Note: the PDK is modified. The flow below ran on ASAP7 with modified .lib files, in which the cells' delays, pin capacitances and power were randomly rescaled. The results are therefore not those of the original ASAP7. The other PDK files (.lef, .gds, wire RC) are unchanged.

<file path="config.mk">
export PLATFORM = asap7
export DESIGN_NAME = pipelined_addsub
export DESIGN_NICKNAME = d
export VERILOG_FILES = /design/src/rtl/addsub_pkg.sv /design/src/rtl/addsub_slice.sv /design/src/rtl/pipelined_addsub.sv
export SDC_FILE = /design/constraint.sdc
export NUM_CORES = 1
export LEC_CHECK = 0
export ABC_AREA = 0
export BUFFER_PORTS_ARGS = -buffer_cell BUFx4_ASAP7_75t_R
export CELL_PAD_IN_SITES_DETAIL_PLACEMENT = 1
export CELL_PAD_IN_SITES_GLOBAL_PLACEMENT = 1
export CORE_MARGIN = 0.5
export CORE_UTILIZATION = 35
export CORNER = TC
export DETAILED_ROUTE_END_ITERATION = 8
export GPL_ROUTABILITY_DRIVEN = 0
export PLACE_DENSITY = 0.68
export REMOVE_ABC_BUFFERS = 1
export SLEW_MARGIN = 20
export SYNTH_ARGS = -nofsm -noshare
export SYNTH_HDL_FRONTEND = slang
export SYNTH_SLANG_ARGS = --single-unit
export TC_NLDM_LIB_FILES = /design/modified/asap7sc7p5t_AO_RVT_TT_nldm_211120.lib /design/modified/asap7sc7p5t_INVBUF_RVT_TT_nldm_220122.lib /design/modified/asap7sc7p5t_OA_RVT_TT_nldm_211120.lib /design/modified/asap7sc7p5t_SIMPLE_RVT_TT_nldm_211120.lib /design/modified/asap7sc7p5t_SEQ_RVT_TT_nldm_220123.lib
</file>
<file path="constraint.sdc">
# times in ps, capacitances in fF
create_clock -name clk -period 540 [get_ports clk]
set_input_delay 27 -clock clk [delete_from_list [all_inputs] [get_ports clk]]
set_output_delay 27 -clock clk [all_outputs]
set_load 10 [all_outputs]
</file>
<file path="src/rtl/addsub_pkg.sv">
`default_nettype none
// ============================================================================
//  Module   : addsub_pkg
//  Purpose  : Shared definitions for the pipelined adder/subtractor:
//             default geometry, per-stage control payload and saturation
//             limit helpers.
//  Revision : 1.0  initial release
// ============================================================================
package addsub_pkg;

  localparam int DEF_WIDTH  = 16;
  localparam int DEF_STAGES = 4;
  // Widest operand the saturation helpers can describe.
  localparam int MAX_WIDTH  = 256;

  // Control half of each stage register; the operand and partial-sum words
  // sit beside it as WIDTH-bit arrays because their width is a module
  // parameter.
  typedef struct packed {
    logic valid;  // beat present in this stage
    logic carry;  // carry out of the slice this stage completed
  } stage_ctrl_t;

  // Largest positive value of a w-bit two's-complement number (0111..1).
  function automatic logic [MAX_WIDTH-1:0] sat_max(input int w);
    logic [MAX_WIDTH-1:0] r;
    r = '0;
    for (int i = 0; i < w - 1; i++) r[i] = 1'b1;
    return r;
  endfunction

  // Most negative value of a w-bit two's-complement number (1000..0).
  function automatic logic [MAX_WIDTH-1:0] sat_min(input int w);
    logic [MAX_WIDTH-1:0] r;
    r = '0;
    r[w-1] = 1'b1;
    return r;
  endfunction

endpackage
`default_nettype wire

</file>
<file path="src/rtl/addsub_slice.sv">
`default_nettype none
// ============================================================================
//  Module   : addsub_slice
//  Purpose  : W-bit combinational ripple-carry adder slice (a + b + ci).
//  Revision : 1.0  initial release
// ============================================================================
module addsub_slice #(
  parameter int W = 4
) (
  input  logic [W-1:0] a,
  input  logic [W-1:0] b,
  input  logic         ci,
  output logic [W-1:0] s,
  output logic         co
);

  logic [W:0] c;

  assign c[0] = ci;

  // One full adder per bit; carry ripples from bit 0 upward.
  for (genvar i = 0; i < W; i++) begin : g_bit
    assign s[i]   = a[i] ^ b[i] ^ c[i];
    assign c[i+1] = (a[i] & b[i]) | (c[i] & (a[i] ^ b[i]));
  end

  assign co = c[W];

endmodule
`default_nettype wire

</file>
<file path="src/rtl/pipelined_addsub.sv">
`default_nettype none
// ============================================================================
//  Module   : pipelined_addsub
//  Purpose  : Pipelined two's-complement adder/subtractor. The WIDTH-bit
//             carry chain is cut into STAGES slices with a register after
//             each; valid/ready handshake on both sides, whole-pipe stall.
//  Options  : define ADDSUB_SAT_EN to clamp the result to the signed limits
//             on overflow (cout and ovf unaffected).
//  Revision : 1.0  initial release
// ============================================================================
module pipelined_addsub
  import addsub_pkg::*;
#(
  parameter int WIDTH  = DEF_WIDTH,
  parameter int STAGES = DEF_STAGES
) (
  input  logic             clk,
  input  logic             rst_n,
  input  logic             in_valid,
  output logic             in_ready,
  input  logic [WIDTH-1:0] a,
  input  logic [WIDTH-1:0] b,
  input  logic             cin,
  input  logic             sub,
  output logic             out_valid,
  input  logic             out_ready,
  output logic [WIDTH-1:0] sum,
  output logic             cout,
  output logic             ovf
);

  localparam int SLICE = WIDTH / STAGES;
  localparam int MSB   = WIDTH - 1;
  localparam int LAST  = STAGES - 1;

  if (STAGES < 1 || STAGES > WIDTH) begin : g_bad_stages
    $error("pipelined_addsub: STAGES must lie in 1..WIDTH");
  end
  if ((WIDTH % STAGES) != 0) begin : g_bad_split
    $error("pipelined_addsub: WIDTH must be a multiple of STAGES");
  end

  // Subtraction is a + ~b + ~cin, so a borrow-in becomes a missing carry-in.
  logic [WIDTH-1:0] b_eff;
  logic             c0;
  logic             adv;

  assign b_eff    = sub ? ~b : b;
  assign c0       = sub ? ~cin : cin;
  assign adv      = !out_valid || out_ready;
  assign in_ready = adv;

  // Stage registers: operands travel whole so later slices find their bits,
  // the partial sum fills in one slice per stage.
  logic [WIDTH-1:0] a_q    [STAGES];
  logic [WIDTH-1:0] b_q    [STAGES];
  logic [WIDTH-1:0] s_q    [STAGES];
  stage_ctrl_t      ctrl_q [STAGES];

  // What each stage sees on its input side.
  logic [WIDTH-1:0] a_in [STAGES];
  logic [WIDTH-1:0] b_in [STAGES];
  logic [WIDTH-1:0] s_in [STAGES];
  logic             c_in [STAGES];
  logic             v_in [STAGES];

  logic [SLICE-1:0] sl_s  [STAGES];
  logic             sl_co [STAGES];

  for (genvar k = 0; k < STAGES; k++) begin : g_stage
    if (k == 0) begin : g_first
      assign a_in[k] = a;
      assign b_in[k] = b_eff;
      assign s_in[k] = '0;
      assign c_in[k] = c0;
      assign v_in[k] = in_valid;
    end else begin : g_next
      assign a_in[k] = a_q[k-1];
      assign b_in[k] = b_q[k-1];
      assign s_in[k] = s_q[k-1];
      assign c_in[k] = ctrl_q[k-1].carry;
      assign v_in[k] = ctrl_q[k-1].valid;
    end

    addsub_slice #(
      .W (SLICE)
    ) u_slice (
      .a  (a_in[k][k*SLICE +: SLICE]),
      .b  (b_in[k][k*SLICE +: SLICE]),
      .ci (c_in[k]),
      .s  (sl_s[k]),
      .co (sl_co[k])
    );
  end

  // Advance every stage together when the output can move; otherwise hold.
  always_ff @(posedge clk or negedge rst_n) begin
    if (!rst_n) begin
      for (int k = 0; k < STAGES; k++) begin
        a_q[k]    <= '0;
        b_q[k]    <= '0;
        s_q[k]    <= '0;
        ctrl_q[k] <= '0;
      end
    end else if (adv) begin
      for (int k = 0; k < STAGES; k++) begin
        a_q[k]                     <= a_in[k];
        b_q[k]                     <= b_in[k];
        s_q[k]                     <= s_in[k];
        s_q[k][k*SLICE +: SLICE]   <= sl_s[k];
        ctrl_q[k].valid            <= v_in[k];
        ctrl_q[k].carry            <= sl_co[k];
      end
    end
  end

  logic [WIDTH-1:0] raw_sum;
  logic             a_msb;
  logic             b_msb;

  assign raw_sum   = s_q[LAST];
  assign a_msb     = a_q[LAST][MSB];
  assign b_msb     = b_q[LAST][MSB];
  assign out_valid = ctrl_q[LAST].valid;
  assign cout      = ctrl_q[LAST].carry;
  // Like-signed operands producing an opposite-signed result.
  assign ovf       = (a_msb == b_msb) && (raw_sum[MSB] != a_msb);

`ifdef ADDSUB_SAT_EN
  localparam logic [MAX_WIDTH-1:0] SAT_HI_FULL = sat_max(WIDTH);
  localparam logic [MAX_WIDTH-1:0] SAT_LO_FULL = sat_min(WIDTH);
  localparam logic [WIDTH-1:0]     SAT_HI      = SAT_HI_FULL[WIDTH-1:0];
  localparam logic [WIDTH-1:0]     SAT_LO      = SAT_LO_FULL[WIDTH-1:0];

  // Overflow direction follows the operand sign: negative operands can
  // only overflow downward.
  assign sum = ovf ? (a_msb ? SAT_LO : SAT_HI) : raw_sum;
`else
  assign sum = raw_sum;
`endif

endmodule
`default_nettype wire

</file>
<file path="asap7_excerpts/config.mk">
# Excerpt of asap7/config.mk
# The design's config.mk overrides what is set with ?=.
export DONT_USE_CELLS          = *x1p*_ASAP7* *xp*_ASAP7*
export DONT_USE_CELLS          += SDF* ICG*
export MIN_ROUTING_LAYER       ?= M2
export MIN_CLK_ROUTING_LAYER   ?= M4
export MAX_ROUTING_LAYER       ?= M7
</file>
<file path="asap7_excerpts/tech.lef">
# Excerpt of asap7/lef/asap7_tech_1x_201209.lef
LAYER M1
  TYPE ROUTING ;
  DIRECTION VERTICAL ;
  PITCH 0.036 ;
  WIDTH 0.018 ;
END M1
LAYER M2
  TYPE ROUTING ;
  DIRECTION HORIZONTAL ;
  WIDTH 0.018 ;
  PITCH 0.045 0.036 ;
END M2
LAYER M3
  TYPE ROUTING ;
  DIRECTION VERTICAL ;
  PITCH 0.036 ;
  WIDTH 0.018 ;
END M3
LAYER M4
  TYPE ROUTING ;
  DIRECTION HORIZONTAL ;
  PITCH 0.048 ;
  WIDTH 0.024 ;
END M4
LAYER M5
  TYPE ROUTING ;
  DIRECTION VERTICAL ;
  PITCH 0.048 ;
  WIDTH 0.024 ;
END M5
LAYER M6
  TYPE ROUTING ;
  DIRECTION HORIZONTAL ;
  PITCH 0.064 ;
  WIDTH 0.032 ;
END M6
LAYER M7
  TYPE ROUTING ;
  DIRECTION VERTICAL ;
  PITCH 0.064 ;
  WIDTH 0.032 ;
  TYPE ROUTING ;
  DIRECTION VERTICAL ;
END M7
# Excerpt of asap7/lef/asap7sc7p5t_28_R_1x_220121a.lef
SITE asap7sc7p5t
  CLASS CORE ;
  SIZE 0.054 BY 0.270 ;
END asap7sc7p5t
</file>
<file path="asap7_excerpts/setRC.tcl">
# Excerpt of asap7/setRC.tcl
# Resistance in kohm and capacitance in fF, per um of wire. Final timing uses extracted values instead.
set_layer_rc -layer M2 -resistance 4.62311E-02 -capacitance 1.84542E-01
set_layer_rc -layer M3 -resistance 3.63251E-02 -capacitance 1.53955E-01
set_layer_rc -layer M4 -resistance 2.03083E-02 -capacitance 1.89434E-01
set_layer_rc -layer M5 -resistance 1.93005E-02 -capacitance 1.71593E-01
set_layer_rc -layer M6 -resistance 1.18619E-02 -capacitance 1.76146E-01
set_layer_rc -layer M7 -resistance 1.25311E-02 -capacitance 1.47030E-01
set_wire_rc -signal -resistance 3.23151E-02 -capacitance 1.73323E-01
set_wire_rc -clock -resistance 5.13971E-02 -capacitance 1.44549E-01
</file>
<file path="asap7_excerpts/modified/cells.lib">
/* modified .lib: these are not the original PDK's values */
/* An excerpt, not the whole library; the values are the modified ones that the flow read. Cells:
   for some kinds of gate, the type with the most instances after synthesis of the first run. It
   also covers part of the worst setup path after layout of the first run. Delay tables are given
   for some arcs of that path, cut to the rows and columns near its slews and loads. Further tables
   are examples, with their first few index points only. Units and nominal conditions, the same in
   each file, are given once. Other cells, attributes and tables are omitted. */
/* /design/modified/asap7sc7p5t_AO_RVT_TT_nldm_211120.lib (modified) */
library (asap7sc7p5t_AO_RVT_TT_nldm_211120) {
  delay_model : table_lookup;
  capacitive_load_unit (1,ff);
  leakage_power_unit : "1pW";
  time_unit : "1ps";
  voltage_unit : "1V";
  nom_voltage : 0.7;
  lu_table_template (delay_template_7x7_x1) {
    variable_1 : input_net_transition;
    variable_2 : total_output_net_capacitance;
  }
  power_lut_template (power_template_7x7_x1) {
    variable_1 : input_transition_time;
    variable_2 : total_output_net_capacitance;
  }
  cell (AO21x2_ASAP7_75t_R) {
    area : 0.10206;
    pin (Y) {
      direction : output;
      function : "(A1 * A2) + (B)";
      max_capacitance : 92.16;
      timing () {
        related_pin : "A2";
        timing_sense : positive_unate;
        timing_type : combinational;
        cell_fall (delay_template_7x7_x1) {
          index_1 ("80, 160, 320");
          index_2 ("1.44, 2.88");
          values ( \
            "57.0813, 62.0275", \
            "73.231, 78.5269", \
            "95.1614, 101.157" \
          );
        }
      }
    }
    pin (A1) {
      direction : input;
      capacitance : 0.567466;
      rise_capacitance : 0.567466;
      fall_capacitance : 0.559741;
    }
    pin (A2) {
      direction : input;
      capacitance : 0.583236;
      rise_capacitance : 0.583236;
      fall_capacitance : 0.582826;
    }
    pin (B) {
      direction : input;
      capacitance : 0.583895;
      rise_capacitance : 0.57651;
      fall_capacitance : 0.583895;
    }
  }
  cell (AOI21x1_ASAP7_75t_R) {
    area : 0.11664;
    leakage_power () {
      value : 171.395;
    }
    pin (Y) {
      direction : output;
      function : "(!A1 * !B) + (!A2 * !B)";
      max_capacitance : 23.04;
      internal_power () {
        related_pin : "B";
        when : "(!A1 * !A2)";
        rise_power (power_template_7x7_x1) {
          index_1 ("5, 10, 20");
          index_2 ("0.36, 0.72");
          values ( \
            "0.271413, 0.275636", \
            "0.265266, 0.270518", \
            "0.264986, 0.26492" \
          );
        }
      }
    }
    pin (A1) {
      direction : input;
      capacitance : 1.13477;
      rise_capacitance : 1.12081;
      fall_capacitance : 1.13477;
    }
    pin (A2) {
      direction : input;
      capacitance : 0.982555;
      rise_capacitance : 0.982555;
      fall_capacitance : 0.981714;
    }
    pin (B) {
      direction : input;
      capacitance : 1.15706;
      rise_capacitance : 1.15706;
      fall_capacitance : 1.15505;
    }
  }
}
/* /design/modified/asap7sc7p5t_INVBUF_RVT_TT_nldm_220122.lib (modified) */
library (asap7sc7p5t_INVBUF_RVT_TT_nldm_211120) {
  lu_table_template (delay_template_7x7_x1) {
    variable_1 : input_net_transition;
    variable_2 : total_output_net_capacitance;
  }
  cell (BUFx6f_ASAP7_75t_R) {
    area : 0.1458;
    leakage_power () {
      value : 499.312;
    }
    pin (Y) {
      direction : output;
      function : "A";
      max_capacitance : 184.32;
      timing () {
        related_pin : "A";
        timing_sense : positive_unate;
        timing_type : combinational;
        cell_fall (delay_template_7x7_x1) {
          index_1 ("40, 80, 160");
          index_2 ("23.04, 46.08, 92.16");
          values ( \
            "35.0275, 46.1537, 68.2492", \
            "42.726, 53.926, 75.9415", \
            "53.3715, 64.6369, 86.6662" \
          );
        }
      }
    }
    pin (A) {
      direction : input;
      capacitance : 0.938239;
      rise_capacitance : 0.937318;
      fall_capacitance : 0.938239;
    }
  }
  cell (INVx1_ASAP7_75t_R) {
    area : 0.04374;
    leakage_power () {
      value : 39.3923;
    }
    pin (Y) {
      direction : output;
      function : "!A";
      max_capacitance : 46.08;
    }
    pin (A) {
      direction : input;
      capacitance : 0.539337;
      rise_capacitance : 0.539337;
      fall_capacitance : 0.539093;
    }
  }
  cell (INVx5_ASAP7_75t_R) {
    area : 0.10206;
    pin (Y) {
      direction : output;
      function : "!A";
      max_capacitance : 184.32;
      timing () {
        related_pin : "A";
        timing_sense : negative_unate;
        timing_type : combinational;
        cell_fall (delay_template_7x7_x1) {
          index_1 ("80, 160");
          index_2 ("23.04, 46.08, 92.16");
          values ( \
            "44.8954, 64.5602, 97.1329", \
            "60.4105, 87.6508, 127.588" \
          );
        }
      }
    }
    pin (A) {
      direction : input;
      capacitance : 2.52952;
      rise_capacitance : 2.52905;
      fall_capacitance : 2.52952;
    }
  }
}
/* /design/modified/asap7sc7p5t_OA_RVT_TT_nldm_211120.lib (modified) */
library (asap7sc7p5t_OA_RVT_TT_nldm_211120) {
  lu_table_template (delay_template_7x7_x1) {
    variable_1 : input_net_transition;
    variable_2 : total_output_net_capacitance;
  }
  power_lut_template (power_template_7x7_x1) {
    variable_1 : input_transition_time;
    variable_2 : total_output_net_capacitance;
  }
  cell (OA21x2_ASAP7_75t_R) {
    area : 0.10206;
    leakage_power () {
      value : 227.612;
    }
    pin (Y) {
      direction : output;
      function : "(A1 * B) + (A2 * B)";
      max_capacitance : 92.16;
      timing () {
        related_pin : "A1";
        timing_sense : positive_unate;
        timing_type : combinational;
        cell_rise (delay_template_7x7_x1) {
          index_1 ("5, 10");
          index_2 ("1.44, 2.88, 5.76");
          values ( \
            "19.7728, 23.2299, 29.2303", \
            "21.1985, 24.6533, 30.6463" \
          );
        }
      }
      internal_power () {
        related_pin : "B";
        when : "(!A1 * A2)";
        rise_power (power_template_7x7_x1) {
          index_1 ("5, 10, 20");
          index_2 ("1.44, 2.88");
          values ( \
            "0.238568, 0.250097", \
            "0.233482, 0.244664", \
            "0.227735, 0.232911" \
          );
        }
      }
    }
    pin (A1) {
      direction : input;
      capacitance : 0.454841;
      rise_capacitance : 0.448659;
      fall_capacitance : 0.454841;
    }
    pin (A2) {
      direction : input;
      capacitance : 0.479611;
      rise_capacitance : 0.478818;
      fall_capacitance : 0.479611;
    }
    pin (B) {
      direction : input;
      capacitance : 0.469576;
      rise_capacitance : 0.469576;
      fall_capacitance : 0.463391;
    }
  }
}
/* /design/modified/asap7sc7p5t_SIMPLE_RVT_TT_nldm_211120.lib (modified) */
library (asap7sc7p5t_SIMPLE_RVT_TT_nldm_211120) {
  lu_table_template (delay_template_7x7_x1) {
    variable_1 : input_net_transition;
    variable_2 : total_output_net_capacitance;
  }
  cell (AND2x2_ASAP7_75t_R) {
    area : 0.08748;
    leakage_power () {
      value : 116.833;
    }
    pin (Y) {
      direction : output;
      function : "(A * B)";
      max_capacitance : 92.16;
      timing () {
        related_pin : "A";
        timing_sense : positive_unate;
        timing_type : combinational;
        cell_rise (delay_template_7x7_x1) {
          index_1 ("5, 10");
          index_2 ("1.44, 2.88, 5.76");
          values ( \
            "23.7421, 28.1202, 35.7266", \
            "25.2221, 29.5869, 37.2226" \
          );
        }
      }
    }
    pin (A) {
      direction : input;
      capacitance : 0.386661;
      rise_capacitance : 0.386661;
      fall_capacitance : 0.376082;
    }
    pin (B) {
      direction : input;
      capacitance : 0.421058;
      rise_capacitance : 0.42082;
      fall_capacitance : 0.421058;
    }
  }
  cell (FAx1_ASAP7_75t_R) {
    area : 0.20412;
    leakage_power () {
      value : 316.162;
    }
    pin (CON) {
      direction : output;
      function : "(!A * !B) + (!A * !CI) + (!B * !CI)";
      max_capacitance : 46.08;
      timing () {
        related_pin : "A";
        timing_sense : negative_unate;
        timing_type : combinational;
        cell_rise (delay_template_7x7_x1) {
          index_1 ("5, 10");
          index_2 ("0.72, 1.44");
          values ( \
            "18.6521, 24.1236", \
            "20.2058, 25.7295" \
          );
        }
      }
    }
    pin (SN) {
      direction : output;
      function : "(A * B * !CI) + (A * !B * CI) + (!A * B * CI) + (!A * !B * !CI)";
      max_capacitance : 46.08;
    }
    pin (A) {
      direction : input;
      capacitance : 1.40676;
      rise_capacitance : 1.40393;
      fall_capacitance : 1.40676;
    }
    pin (B) {
      direction : input;
      capacitance : 1.53747;
      rise_capacitance : 1.53681;
      fall_capacitance : 1.53747;
    }
    pin (CI) {
      direction : input;
      capacitance : 1.15073;
      rise_capacitance : 1.14907;
      fall_capacitance : 1.15073;
    }
  }
  cell (NAND2x1_ASAP7_75t_R) {
    area : 0.08748;
    leakage_power () {
      value : 110.395;
    }
    pin (Y) {
      direction : output;
      function : "(!A) + (!B)";
      max_capacitance : 46.08;
      timing () {
        related_pin : "A";
        timing_sense : negative_unate;
        timing_type : combinational;
        cell_rise (delay_template_7x7_x1) {
          index_1 ("5, 10");
          index_2 ("0.72, 1.44, 2.88");
          values ( \
            "9.33939, 12.0072, 17.2105", \
            "10.8833, 13.6386, 18.8246" \
          );
        }
      }
    }
    pin (A) {
      direction : input;
      capacitance : 1.0793;
      rise_capacitance : 1.0793;
      fall_capacitance : 1.03983;
    }
    pin (B) {
      direction : input;
      capacitance : 1.07946;
      rise_capacitance : 1.07784;
      fall_capacitance : 1.07946;
    }
  }
  cell (NOR2x1_ASAP7_75t_R) {
    area : 0.08748;
    leakage_power () {
      value : 101.758;
    }
    pin (Y) {
      direction : output;
      function : "(!A * !B)";
      max_capacitance : 46.08;
    }
    pin (A) {
      direction : input;
      capacitance : 0.851156;
      rise_capacitance : 0.819182;
      fall_capacitance : 0.851156;
    }
    pin (B) {
      direction : input;
      capacitance : 0.864603;
      rise_capacitance : 0.864603;
      fall_capacitance : 0.862503;
    }
  }
  cell (NOR2x2_ASAP7_75t_R) {
    area : 0.1458;
    pin (Y) {
      direction : output;
      function : "(!A * !B)";
      max_capacitance : 92.16;
      timing () {
        related_pin : "A";
        timing_sense : negative_unate;
        timing_type : combinational;
        cell_rise (delay_template_7x7_x1) {
          index_1 ("20, 40");
          index_2 ("23.04, 46.08, 92.16");
          values ( \
            "44.3726, 79.9069, 150.937", \
            "48.5928, 84.2266, 155.277" \
          );
        }
      }
    }
    pin (A) {
      direction : input;
      capacitance : 1.64117;
      rise_capacitance : 1.58324;
      fall_capacitance : 1.64117;
    }
    pin (B) {
      direction : input;
      capacitance : 1.74321;
      rise_capacitance : 1.74321;
      fall_capacitance : 1.73699;
    }
  }
  cell (OR3x1_ASAP7_75t_R) {
    area : 0.08748;
    leakage_power () {
      value : 146.204;
    }
    pin (Y) {
      direction : output;
      function : "(A) + (B) + (C)";
      max_capacitance : 46.08;
      timing () {
        related_pin : "A";
        timing_sense : positive_unate;
        timing_type : combinational;
        cell_rise (delay_template_7x7_x1) {
          index_1 ("5, 10, 20");
          index_2 ("0.72, 1.44");
          values ( \
            "11.9742, 14.7285", \
            "13.4824, 16.2314", \
            "16.0699, 18.8256" \
          );
        }
      }
    }
    pin (A) {
      direction : input;
      capacitance : 0.425886;
      rise_capacitance : 0.425886;
      fall_capacitance : 0.424377;
    }
    pin (B) {
      direction : input;
      capacitance : 0.398205;
      rise_capacitance : 0.390055;
      fall_capacitance : 0.398205;
    }
    pin (C) {
      direction : input;
      capacitance : 0.398411;
      rise_capacitance : 0.389501;
      fall_capacitance : 0.398411;
    }
  }
  cell (TIEHIx1_ASAP7_75t_R) {
    area : 0.04374;
    leakage_power () {
      value : 1.28018;
    }
    pin (H) {
      direction : output;
      function : "1";
    }
  }
  cell (XOR2x2_ASAP7_75t_R) {
    area : 0.16038;
    leakage_power () {
      value : 244.081;
    }
    pin (Y) {
      direction : output;
      function : "(A * !B) + (!A * B)";
      max_capacitance : 92.16;
      timing () {
        related_pin : "A";
        timing_sense : positive_unate;
        timing_type : combinational;
        when : "!B";
        cell_rise (delay_template_7x7_x1) {
          index_1 ("5, 10");
          index_2 ("1.44, 2.88");
          values ( \
            "23.5173, 27.5057", \
            "24.7488, 28.7345" \
          );
        }
      }
    }
    pin (A) {
      direction : input;
      capacitance : 1.03134;
      rise_capacitance : 0.939845;
      fall_capacitance : 1.03134;
    }
    pin (B) {
      direction : input;
      capacitance : 1.08867;
      rise_capacitance : 1.08867;
      fall_capacitance : 1.08006;
    }
  }
}
/* /design/modified/asap7sc7p5t_SEQ_RVT_TT_nldm_220123.lib (modified) */
library (asap7sc7p5t_SEQ_RVT_TT_nldm_220123) {
  lu_table_template (delay_template_7x7) {
    variable_1 : input_net_transition;
    variable_2 : total_output_net_capacitance;
  }
  power_lut_template (passive_power_template_7x1) {
    variable_1 : input_transition_time;
  }
  cell (DFFASRHQNx1_ASAP7_75t_R) {
    area : 0.37908;
    leakage_power () {
      value : 360.694;
    }
    pin (QN) {
      direction : output;
      function : "IQN";
      max_capacitance : 46.08;
      timing () {
        related_pin : "CLK";
        timing_sense : non_unate;
        timing_type : rising_edge;
        cell_fall (delay_template_7x7) {
          index_1 ("20, 40");
          index_2 ("1.44, 2.88, 5.76");
          values ( \
            "51.2057, 58.568, 69.4475", \
            "55.7943, 63.1589, 74.0416" \
          );
        }
      }
    }
    pin (CLK) {
      direction : input;
      capacitance : 0.495302;
      rise_capacitance : 0.495302;
      fall_capacitance : 0.493373;
      internal_power () {
        when : "(!D * !RESETN * !SETN * !QN)";
        rise_power (passive_power_template_7x1) {
          index_1 ("5, 10");
          values ( \
            "0.296386, 0.29316" \
          );
        }
      }
    }
    pin (D) {
      direction : input;
      capacitance : 0.600997;
      rise_capacitance : 0.600997;
      fall_capacitance : 0.597868;
    }
    pin (RESETN) {
      direction : input;
      capacitance : 0.791575;
      rise_capacitance : 0.791575;
      fall_capacitance : 0.788937;
    }
    pin (SETN) {
      direction : input;
      capacitance : 1.15501;
      rise_capacitance : 1.15265;
      fall_capacitance : 1.15501;
    }
    ff (IQN,IQNN) {
      clear : "!SETN";
      clocked_on : "CLK";
      next_state : "!D";
      preset : "!RESETN";
    }
  }
}
</file>
# results with the modified .lib
# Yosys cells after proc, flatten, opt, wreduce, memory -nomap -nowiden
# Index checks and enable logic that the tools add are counted.
[op_classes]
eq_ne = 2
muxes = 2
n_bitwise = 82
reduce_logical = 3
[ops]
columns = ["op", "n"]
rows = [
  ["$and 1x1->1", 32],
  ["$xor 1x1->1", 32],
  ["$mux 16", 1],
  ["$not 16->16", 1],
  ["$or 1x1->1", 16],
  ["$eq 1x1->1", 1],
  ["$logic_and 1x1->1", 1],
  ["$logic_not 1->1", 1],
  ["$logic_or 1x1->1", 1],
  ["$mux 1", 1],
  ["$ne 1x1->1", 1],
  ["$not 1->1", 1],
]
[totals]
regBits = 176
input_bits = 38

# Logic depth before layout (Yosys ltp)
# Gate-level depths: netlist of the first run.
[logic_depth]
ltp_word = 11
ltp_mapped = 10
mapped_depth_nobuf = 10

# Hierarchy
# Synthesis of the first run repeated with hierarchy kept, for this count alone.
[unflattened]
cells_unflattened = 431
area_unflattened_um2 = 69.284
[modules_own_cells]
columns = ["module", "instances", "cells_each", "area_per_inst_um2", "seq_area_each_um2"]
rows = [
  ["pipelined_addsub", 1, 383, 63.685, 37.150],
  ["addsub_slice", 4, 12, 1.400, 0.000],
]

# Least setup slack after synthesis of the first run
# No wires, ideal clock.
[synth_path]
path_type = "in2reg"
startpoint = "input sub"
endpoint = "register s_q (netlist bit s_in[35])"
setup_time_ps = 18.6
arrival_ps = 265.6
setup_slack_ps = 255.8
cell_stages = 10
path_buffers = 2
cell_sequence = "BUFx12f BUFx12f XOR2x2 FAx1 INVx1 FAx1 INVx1 FAx1 FAx1 AO21x1"
[synth_via]
elab_chain_len = 9
[synth_lines]
columns = ["element", "line", "rtl"]
rows = [
  ["start, declared", "pipelined_addsub.sv:24", "input logic sub,"],
  ["$mux 16", "pipelined_addsub.sv:48", "assign b_eff = sub ? ~b : b;"],
  ["$xor 1x1->1", "addsub_slice.sv:24", "assign c[i+1] = (a[i] & b[i]) | (c[i] & (a[i] ^ b[i]));"],
  ["$and 1x1->1", "addsub_slice.sv:24", ""],
  ["$or 1x1->1", "addsub_slice.sv:24", ""],
  ["$and 1x1->1", "addsub_slice.sv:24", ""],
  ["$or 1x1->1", "addsub_slice.sv:24", ""],
  ["$and 1x1->1", "addsub_slice.sv:24", ""],
  ["$or 1x1->1", "addsub_slice.sv:24", ""],
  ["$xor 1x1->1 (*)", "addsub_slice.sv:23", "assign s[i] = a[i] ^ b[i] ^ c[i];"],
  ["via g_stage[0].u_slice.s[3]", "addsub_slice.sv:13", "output logic [W-1:0] s,"],
  ["end signal, assigned by index", "pipelined_addsub.sv:109", "s_q[k] <= s_in[k];"],
  ["end signal, assigned by index", "pipelined_addsub.sv:110", "s_q[k][k*SLICE +: SLICE] <= sl_s[k];"],
  ["end, declared", "pipelined_addsub.sv:57", "logic [WIDTH-1:0] s_q [STAGES];"],
]
# Mark *: on every way through the listed nets, which the timed path passes. The rest lies on a longest branch.
# A chain may end at the register's enable or synchronous reset.

# Worst setup path after layout of the first run
[layout_path]
startpoint = "register ctrl_q (netlist bit out_valid)"
endpoint = "register a_q (netlist bit a_in[46])"
[layout_via]
elab_chain_len = 2
[layout_lines]
columns = ["element", "line", "rtl"]
rows = [
  ["start, declared", "pipelined_addsub.sv:58", "stage_ctrl_t ctrl_q [STAGES];"],
  ["$logic_not 1->1", "pipelined_addsub.sv:50", "assign adv = !out_valid || out_ready;"],
  ["$logic_or 1x1->1", "pipelined_addsub.sv:50", ""],
  ["end signal, assigned by index", "pipelined_addsub.sv:107", "a_q[k] <= a_in[k];"],
  ["end, declared", "pipelined_addsub.sv:55", "logic [WIDTH-1:0] a_q [STAGES];"],
]
# Every way passes these cells.

# The excerpt's cells in the synthesized netlist of the first run
[synth_cell_usage]
columns = ["cell", "n", "area_um2"]
rows = [
  ["DFFASRHQNx1", 98, 37.150],
  ["INVx1", 58, 2.537],
  ["AND2x2", 40, 3.499],
  ["NAND2x1", 39, 3.412],
  ["OA21x2", 37, 3.776],
  ["AOI21x1", 33, 3.849],
  ["NOR2x1", 18, 1.575],
  ["FAx1", 16, 3.266],
  ["AO21x2", 16, 1.633],
  ["XOR2x2", 14, 2.245],
  ["BUFx6f", 6, 0.875],
  ["NOR2x2", 1, 0.146],
  ["OR3x1", 1, 0.087],
  ["TIEHIx1", 1, 0.044],
  ["other types (10)", 35, 3.922],
  ["all cells", 413, 68.016],
]

# Worst setup path after layout of the first run, arc by arc
# Extracted parasitics: loads include the wires, and delays are computed at the effective capacitance, not at the whole load.
[layout_path_start]
path_type = "reg2reg"
launch_clock_arrival_ps = 54.8
[layout_arcs]
columns = ["cell", "arc", "edges", "input_wire_delay_ps", "input_transition_ps", "output_load_fF", "arc_delay_ps"]
rows = [
  ["DFFASRHQNx1", "CLK to QN", "rise to fall", 0.0, 25.0, 2.29, 56.6],
  ["NOR2x2", "A to Y", "fall to rise", 0.2, 28.0, 32.52, 57.1],
  ["INVx5", "A to Y", "rise to fall", 5.0, 124.3, 43.11, 71.7],
  ["BUFx6f", "A to Y", "fall to fall", 4.4, 102.9, 56.65, 47.9],
  ["AO21x2", "A2 to Y", "fall to fall", 28.0, 107.9, 0.74, 60.2],
]
[layout_path_end]
arrival_ps = 385.9
required_ps = 590.5
setup_slack_ps = 204.6

# results with the modified .lib
==> results of run 1 <==
path summary, 6_finish.rpt:
kind,end,slack (ps),depth (start not counted)
worst max register to register,a_in[46],205,4
max in group asynchronous,b_msb,465,1
worst max-delay path,a_in[46],205,4
min in group asynchronous,sum[9],7,1
worst min register to register,out_valid,44,1
worst min-delay path,a_in[41],4,2
state kept, by name (all words and copies together) (netlist names):
register   flops
out_valid      1
cout           1
a_msb          1
s_in          24
ctrl_q         3
a_in          24
c_in           3
b_msb          1
b_in          24
sum           16
repair_timing:
action                    in CTS  in global routing
hold endpoints to repair       0                  8
setup buffers                  0                  0
hold buffers                   0                  8
cells in the final DEF, fill, tap and decap left out, types with 3 or more instances in the layout:
| cell type | n |
|---|---|
| DFFASRHQNx1 | 98 |
| TIEHIx1 | 98 |
| BUFx4 | 66 |
| INVx1 | 58 |
| AND2x2 | 40 |
| NAND2x1 | 39 |
| OA21x2 | 37 |
| AOI21x1 | 33 |
| NOR2x1 | 18 |
| AO21x2 | 16 |
| FAx1 | 16 |
| XOR2x2 | 14 |
| AO21x1 | 11 |
| BUFx2 | 8 |
| INVx4 | 3 |
metal layers:
layer  routed length, microns  part of all wire
M2                        436              0.42
M6                          0                 0
M3                        512              0.50
M4                         47             0.046
M7                          0                 0
M5                         33             0.032
worst max-delay path: cells and delay by family, from the launching register on:
kind            cells  cell delay [ps]
compound gates      1               60
buf+inv             2              120
flops               1               57
simple gates        1               57
stage by stage:
step	instances	power [mW]	utilization	hold slack [ps]	cell area [sq um]
final	673	1.08	0.422	4.39	80.6
after global routing	673	1.12	0.422	0.308	80.6
after CTS	665	1.09	0.419	0.972	80.0
after detailed placement	649	0.972	0.411	45.0	78.6
after global placement	649	0.966	0.411	44.6	78.6
after floorplan	487	0.886	-	9.86	69.4
where the power goes:
part | switching, mW | internal [mW] | total [mW]
clock | 0.0750 | 0.0440 | 0.119
combinational | 0.258 | 0.265 | 0.524
sequential | 0.0476 | 0.389 | 0.437
total | 0.381 | 0.699 | 1.08
cell type report:
class                   count  area, sq um  area share
clock buffers               9        0.919      0.0114
clock inverters             7        0.525     0.00651
inverters                  59         2.64      0.0327
multi-input cells         232         25.4       0.315
flip-flops and latches     98         37.1       0.461
well taps                 102         2.97      0.0369
tie cells                  98         4.29      0.0532
repair buffers             68         6.72      0.0834
cell families after synthesis:
| group | count (synthesis) | share of synthesized area |
|---|---|---|
| AND/OR/NAND/NOR | 101 | 0.132 |
| XOR/XNOR | 17 | 0.0405 |
| adder cells (fa/ha/maj) | 16 | 0.0480 |
| AO/OA/AOI/OAI | 98 | 0.152 |
| buffers and inverters | 82 | 0.0802 |
| flip-flops | 98 | 0.546 |
| other | 1 | 0.000643 |
==> results.toml, run 1 <==
[run_status]
outcome = "finished clean"

[power]
powerDensity_nw_per_um2 = 13400
ir_drop_uv = 2630
leakage_nw = 58.0

[sta]
hold_viol_final = 0
drv_slew = 0
setup_viol = 0
finalWorstSetupSlack_ps = 205
min_period_over_period = 0.621
tns_ps = 0
fmax_mhz = 2980
min_period_ps = 335
rsz0062_at_grt = "no"
relSlewSlack = 0.184
tightest_slew_ps = 261
fin_worst_skew_ps = 3.29

[worst_setup_path]
end_kind = "flop"
cp_max_fo = 63
crit_path_start_kind = "flop"
cp.required_ps = 591
arrival_ps = 386
crit_start = "out_valid"
cpPeakStageDelay_ps = 72
critical_path_class = "reg -> reg"
reg2reg_from = "out_valid"
path_cells = "NOR2x2 -> INVx5 -> BUFx6f -> AO21x2"
cpMaxStageDelayCell = "INVx5"

[detailed_routing]
drt_iter0_drc = 150
drc_errors = 0
drt-total-wl_microns = 1030
dr.pass1.iters = 2
num_vias = 3803
viasPerCell = 5.65
ant_nets = 0
wl_per_cell_microns = 1.53

[yosys]
synth_seq_cells = 98
synth_top_area_frac = 0.546
avgSynthCellArea_sq_um = 0.165
synth_top_area_cell = "DFFASRHQNx1"
ys_top_cells_by_area = "DFFASRHQNx1 (55%), AOI21x1 (5.7%), OA21x2 (5.6%)"
ys.flop_type = "DFFASRHQNx1"
synth-seq-area-share = 0.546
yosys.cell_count.top_type = "DFFASRHQNx1"
syn_inst = 413
synthArstFlopShare = 1.00
synth_cell_type_count = 24
synth_top_cells_by_count = "DFFASRHQNx1 (98), INVx1 (58), AND2x2 (40)"
syn_area_sq_um = 68.0
ys_warn_count = 1

[die]
die_area_sq_um = 223
core_sq_um = 191
rows = 51
initial_core_util = 0.356
dieHeight_microns = 14.9
io_pins = 58
die_w_microns = 14.9

[placement]
place.detailed.hpwl_microns = 672
io_buffer_count = 57
pre_cts_ws_ps = 220

[clock_tree]
clk-insertion-delay-late_ps = 55
cts.sinks = 98
clk_path_buf_depth = 2
ctsHtreeMaxLevel = 3
cts-resized-gates = 0
cts_tree = "built"
root_buffer = "BUFx4"
numCtsBuffers = 9
clk_pin_slew_ps = 25

[grt]
grt_pass1_vias = 3852
grt_use_total = 0.0610
grt_util_m3 = 0.119
grt-ovfl-total = 0
grtUsagem2 = 0.141
grt.m4_usage = 0.0153
globalRoute.busiestLayer = "M2"
grt_max_degree = 99
grt_first_pass_wirelength_microns = 1770

[finish]
n_fill_cell = 1140
drive_gt1_frac = 0.343
area_delta_synth_final_pct = 18.5
nNetsFinal = 620
num_antenna_cells = 0

[worst_hold_path]
hold_path_class = "in -> reg"
min-delay-start = "a[9]"

[job]
maxCapViolations = 0
No activity file was read; power rests on OpenSTA's default activity.
==> run 2: changes to the inputs <==
clock period = 330 ps   (was 540 ps; I/O delays follow)
# results with the modified .lib
==> results.toml, run 2 (synthesis results as in run 1) <==
[placement]
dp_cells = 656
place.detailed.hpwl_microns = 715
io_buffer_count = 57
postPlaceCellArea_sq_um = 79.3

[clock_tree]
clk_pin_slew_ps = 26
clk-insertion-delay-late_ps = 56
ctsHtreeMaxLevel = 3
cts_tree = "built"
cts.sinks = 98
clk_path_buf_depth = 2
numCtsBuffers = 9
root_buffer = "BUFx4"
cts-resized-gates = 0

[worst_setup_path]
crit_start = "b_in[12]"
r2r_cells = 10
reg2reg_from = "b_in[12]"
critical_path_class = "reg -> reg"
arrival_ps = 314
regToRegSetupSlack_ps = 59
crit_path_start_kind = "flop"
end_kind = "flop"
cp.required_ps = 374
cp_max_fo = 2

[die]
die_w_microns = 14.9
core_sq_um = 191
rows = 51
die_area_sq_um = 223
io_pins = 58
dieHeight_microns = 14.9
initial_core_util = 0.356

[finish]
area_delta_synth_final_pct = 20.8
multi_input_area_sq_um = 25.4
final_area_sq_um = 82.2
n_fill_cell = 1152
final_cell_mix = "DFFASRHQNx1 (98), TIEHIx1 (98), BUFx4 (66)"
fin_cells = 690
num_antenna_cells = 0
seqCellArea_sq_um = 37.1
drive_gt1_frac = 0.362
nNetsFinal = 637
final_util = 0.430

[detailed_routing]
drc_errors = 0
wl_per_cell_microns = 1.53
num_vias = 3802
dr.pass1.iters = 3
ant_nets = 0
drt_iter0_drc = 80
viasPerCell = 5.51
drt-total-wl_microns = 1050

[power]
powerDensity_nw_per_um2 = 21700
ir_drop_uv = 3940
leakage_nw = 60.3

[sta]
min_period_over_period = 0.820
min_period_ps = 271
drv_slew = 0
fin_worst_skew_ps = 3.73
relSlewSlack = 0.673
rsz0062_at_grt = "no"
setup_viol = 0
tightest_slew_ps = 105
hold_viol_final = 0
fmax_mhz = 3700

[grt]
grt_use_total = 0.0629
grt_max_degree = 47
grt_pass1_vias = 3967
grt-ovfl-total = 0
grt_first_pass_wirelength_microns = 1830

[worst_hold_path]
hold_path_class = "in -> reg"
min-delay-start = "a[1]"
min_path_cells = 3

[run_status]
outcome = "finished clean"

[job]
maxCapViolations = 0
## run 2: metal layers
metal  track usage  routed length, microns  vias up
M5          0.0248                      35        0
M6               0                       0        0
M3           0.128                     533      124
M7               0                       0        -
M2           0.140                     434     2173
M1               -                       -     1465
M4          0.0153                      50       40
## run 2: final timing paths
kind | to
setup / recovery | sum[15]
hold / removal | s_in[33]
setup reg to reg | sum[15]
hold reg to reg | out_valid
max in group asynchronous | sum[8]
min in group asynchronous | b_in[44]
## run 2: critical path: stages (launching register included)
cell         delay, ps
DFFASRHQNx1         46
INVx1               15
FAx1                24
INVx1               16
FAx1                21
INVx1               16
FAx1                21
INVx1               16
FAx1                46
NAND2x1             18
OA21x2              21
## run 2: final cells by class
class / count / area share
Tap cell: 102 / 0.0362
Multi-Input combinational cell: 232 / 0.309
Sequential cell: 98 / 0.452
Inverter: 59 / 0.0321
Tie cell: 98 / 0.0522
Clock inverter: 6 / 0.00586
Clock buffer: 10 / 0.0126
Timing Repair Buffer: 85 / 0.100
## run 2: power breakdown
part	switching, mW	internal (mW)	total, mW	leakage (nW)
logic	0.424	0.443	0.867	35.9
clock network	0.122	0.0797	0.201	1.91
registers	0.0766	0.637	0.713	22.5
total	0.622	1.16	1.78	60.3
## run 2: timing repair
action                                 CTS  global route
hold buffers                            17             1
setup endpoints to repair                0             0
setup buffers                            0             0
endpoints found under the hold margin   62             1
## run 2: stage by stage
| step | setup TNS [ps] | hold slack [ps] | power (mW) | setup WS, ps |
|---|---|---|---|---|
| 3_5_place_dp | 0 | 40.2 | 1.60 | 52.2 |
| 5_1_grt | 0 | 1.06 | 1.85 | 39.9 |
| 6_report | 0 | 2.22 | 1.78 | 59.4 |
| 3_3_place_gp | 0 | 40.4 | 1.59 | 59.3 |
| 4_1_cts | 0 | 0.503 | 1.80 | 56.8 |
| 2_1_floorplan | -4400 | -0.642 | 1.45 | -77.1 |
==> run 3: changes to the inputs <==
clock period = 280 ps   (was 330 ps; I/O delays follow)
# results with the modified .lib
==> results.toml, run 3 (synthesis results as in run 1) <==
[clock_tree]
postCtsSetupRepairBufs = 0
ctsHtreeMaxLevel = 3
root_buffer = "BUFx4"
numCtsBuffers = 9
clk-insertion-delay-late_ps = 56
cts_tree = "built"
clk_path_buf_depth = 2
clk_pin_slew_ps = 26
cts.sinks = 98

[finish]
num_antenna_cells = 0
final_cell_mix = "DFFASRHQNx1 (98), TIEHIx1 (98), BUFx4 (66)"
fin_cells = 693
nNetsFinal = 640
drive_gt1_frac = 0.369
area_delta_synth_final_pct = 21.5
final_area_sq_um = 82.7
final_util = 0.433

[job]
maxCapViolations = 0

[sta]
fin_worst_skew_ps = 4.37
hold_viol_final = 0
relSlewSlack = 0.444
hold_slack_ps = 4.31
min_period_ps = 267
fmax_mhz = 3740
tightest_slew_ps = 178
min_period_over_period = 0.955
rsz0062_at_grt = "yes"
drv_slew = 0
setup_viol = 0

[worst_setup_path]
end_kind = "flop"
cp.required_ps = 324
crit_path_start_kind = "flop"
critical_path_class = "reg -> reg"
arrival_ps = 311
crit_start = "a_in[12]"
reg2reg_from = "a_in[12]"
cp_max_fo = 2
r2r_cells = 10

[detailed_routing]
drc_errors = 0
highest_layer = "M5"
drt_iter0_drc = 101
wirelength_m2_microns = 441
dr.pass1.iters = 2
num_vias = 3916
wl_per_cell_microns = 1.55
ant_nets = 0
viasPerCell = 5.65
route.m4.wl_microns = 63
drt-total-wl_microns = 1080
route.m3.wl_microns = 548

[grt]
grt_use_total = 0.0639
grt-ovfl-total = 0
grt_max_degree = 47
grt_first_pass_wirelength_microns = 1860
grt_pass1_vias = 4068

[placement]
io_buffer_count = 57
postPlaceCellArea_sq_um = 79.4
dp_cells = 656
place.detailed.hpwl_microns = 704

[die]
initial_core_util = 0.356
die_area_sq_um = 223
die_w_microns = 14.9
dieHeight_microns = 14.9
io_pins = 58
core_sq_um = 191
rows = 51

[worst_hold_path]
hold_path_class = "in -> reg"
min-delay-start = "a[6]"
min_path_cells = 3

[power]
ir_drop_uv = 5060
leakage_nw = 60.6
powerDensity_nw_per_um2 = 25400
power_mw = 2.10

[run_status]
outcome = "finished clean"
## run 3: what timing repair did
item                       CTS  global route
gates resized for setup      0             4
setup endpoints to repair    0             2
hold endpoints to repair    65             0
hold buffers                21             0
## run 3: path summary, 6_finish.rpt
kind | to | slack [ps]
min in group asynchronous | s_in[16] | 18
worst max-delay path | sum[15] | 13
worst max register to register | sum[15] | 13
worst min register to register | out_valid | 44
worst min-delay path | a_in[38] | 4
max in group asynchronous | b_in[43] | 185
## run 3: where the power goes
part           switching [mW]  total (mW)  internal [mW]
registers              0.0923       0.843          0.751
logic                   0.502        1.03          0.523
clock network           0.144       0.228         0.0843
total                   0.738        2.10           1.36
## run 3: metal layers
| layer | track usage | vias to the layer above |
|---|---|---|
| M2 | 0.146 | 2277 |
| M6 | 0 | 0 |
| M5 | 0.0179 | 0 |
| M4 | 0.0218 | 32 |
| M3 | 0.128 | 137 |
| M1 | - | 1470 |
| M7 | 0 | - |
## run 3: cell type report
cell class | count | area [sq um]
sequential | 98 | 37.1
tap | 102 | 2.97
multi-input combinational | 232 | 25.4
fill | 1148 | 108
clock buffer | 9 | 0.919
timing repair buffer | 88 | 8.57
tie | 98 | 4.29
clock inverter | 7 | 0.714
inverter | 59 | 2.68
## run 3: critical path: stages, from the launching register on
cell and delay [ps]:
DFFASRHQNx1 50, INVx2 12, FAx1 21, INVx1 16, FAx1 20, INVx1 16
FAx1 20, INVx1 17, FAx1 47, NAND2x1 15, OA21x2 22
## run 3: stage by stage
stage	setup slack [ps]	TNS, ps
floorplan	-127	-9234
CTS	3.92	0
detailed placement	6.14	0
finish	12.6	0
global route	-8.37	-8.37
global placement	15.0	0
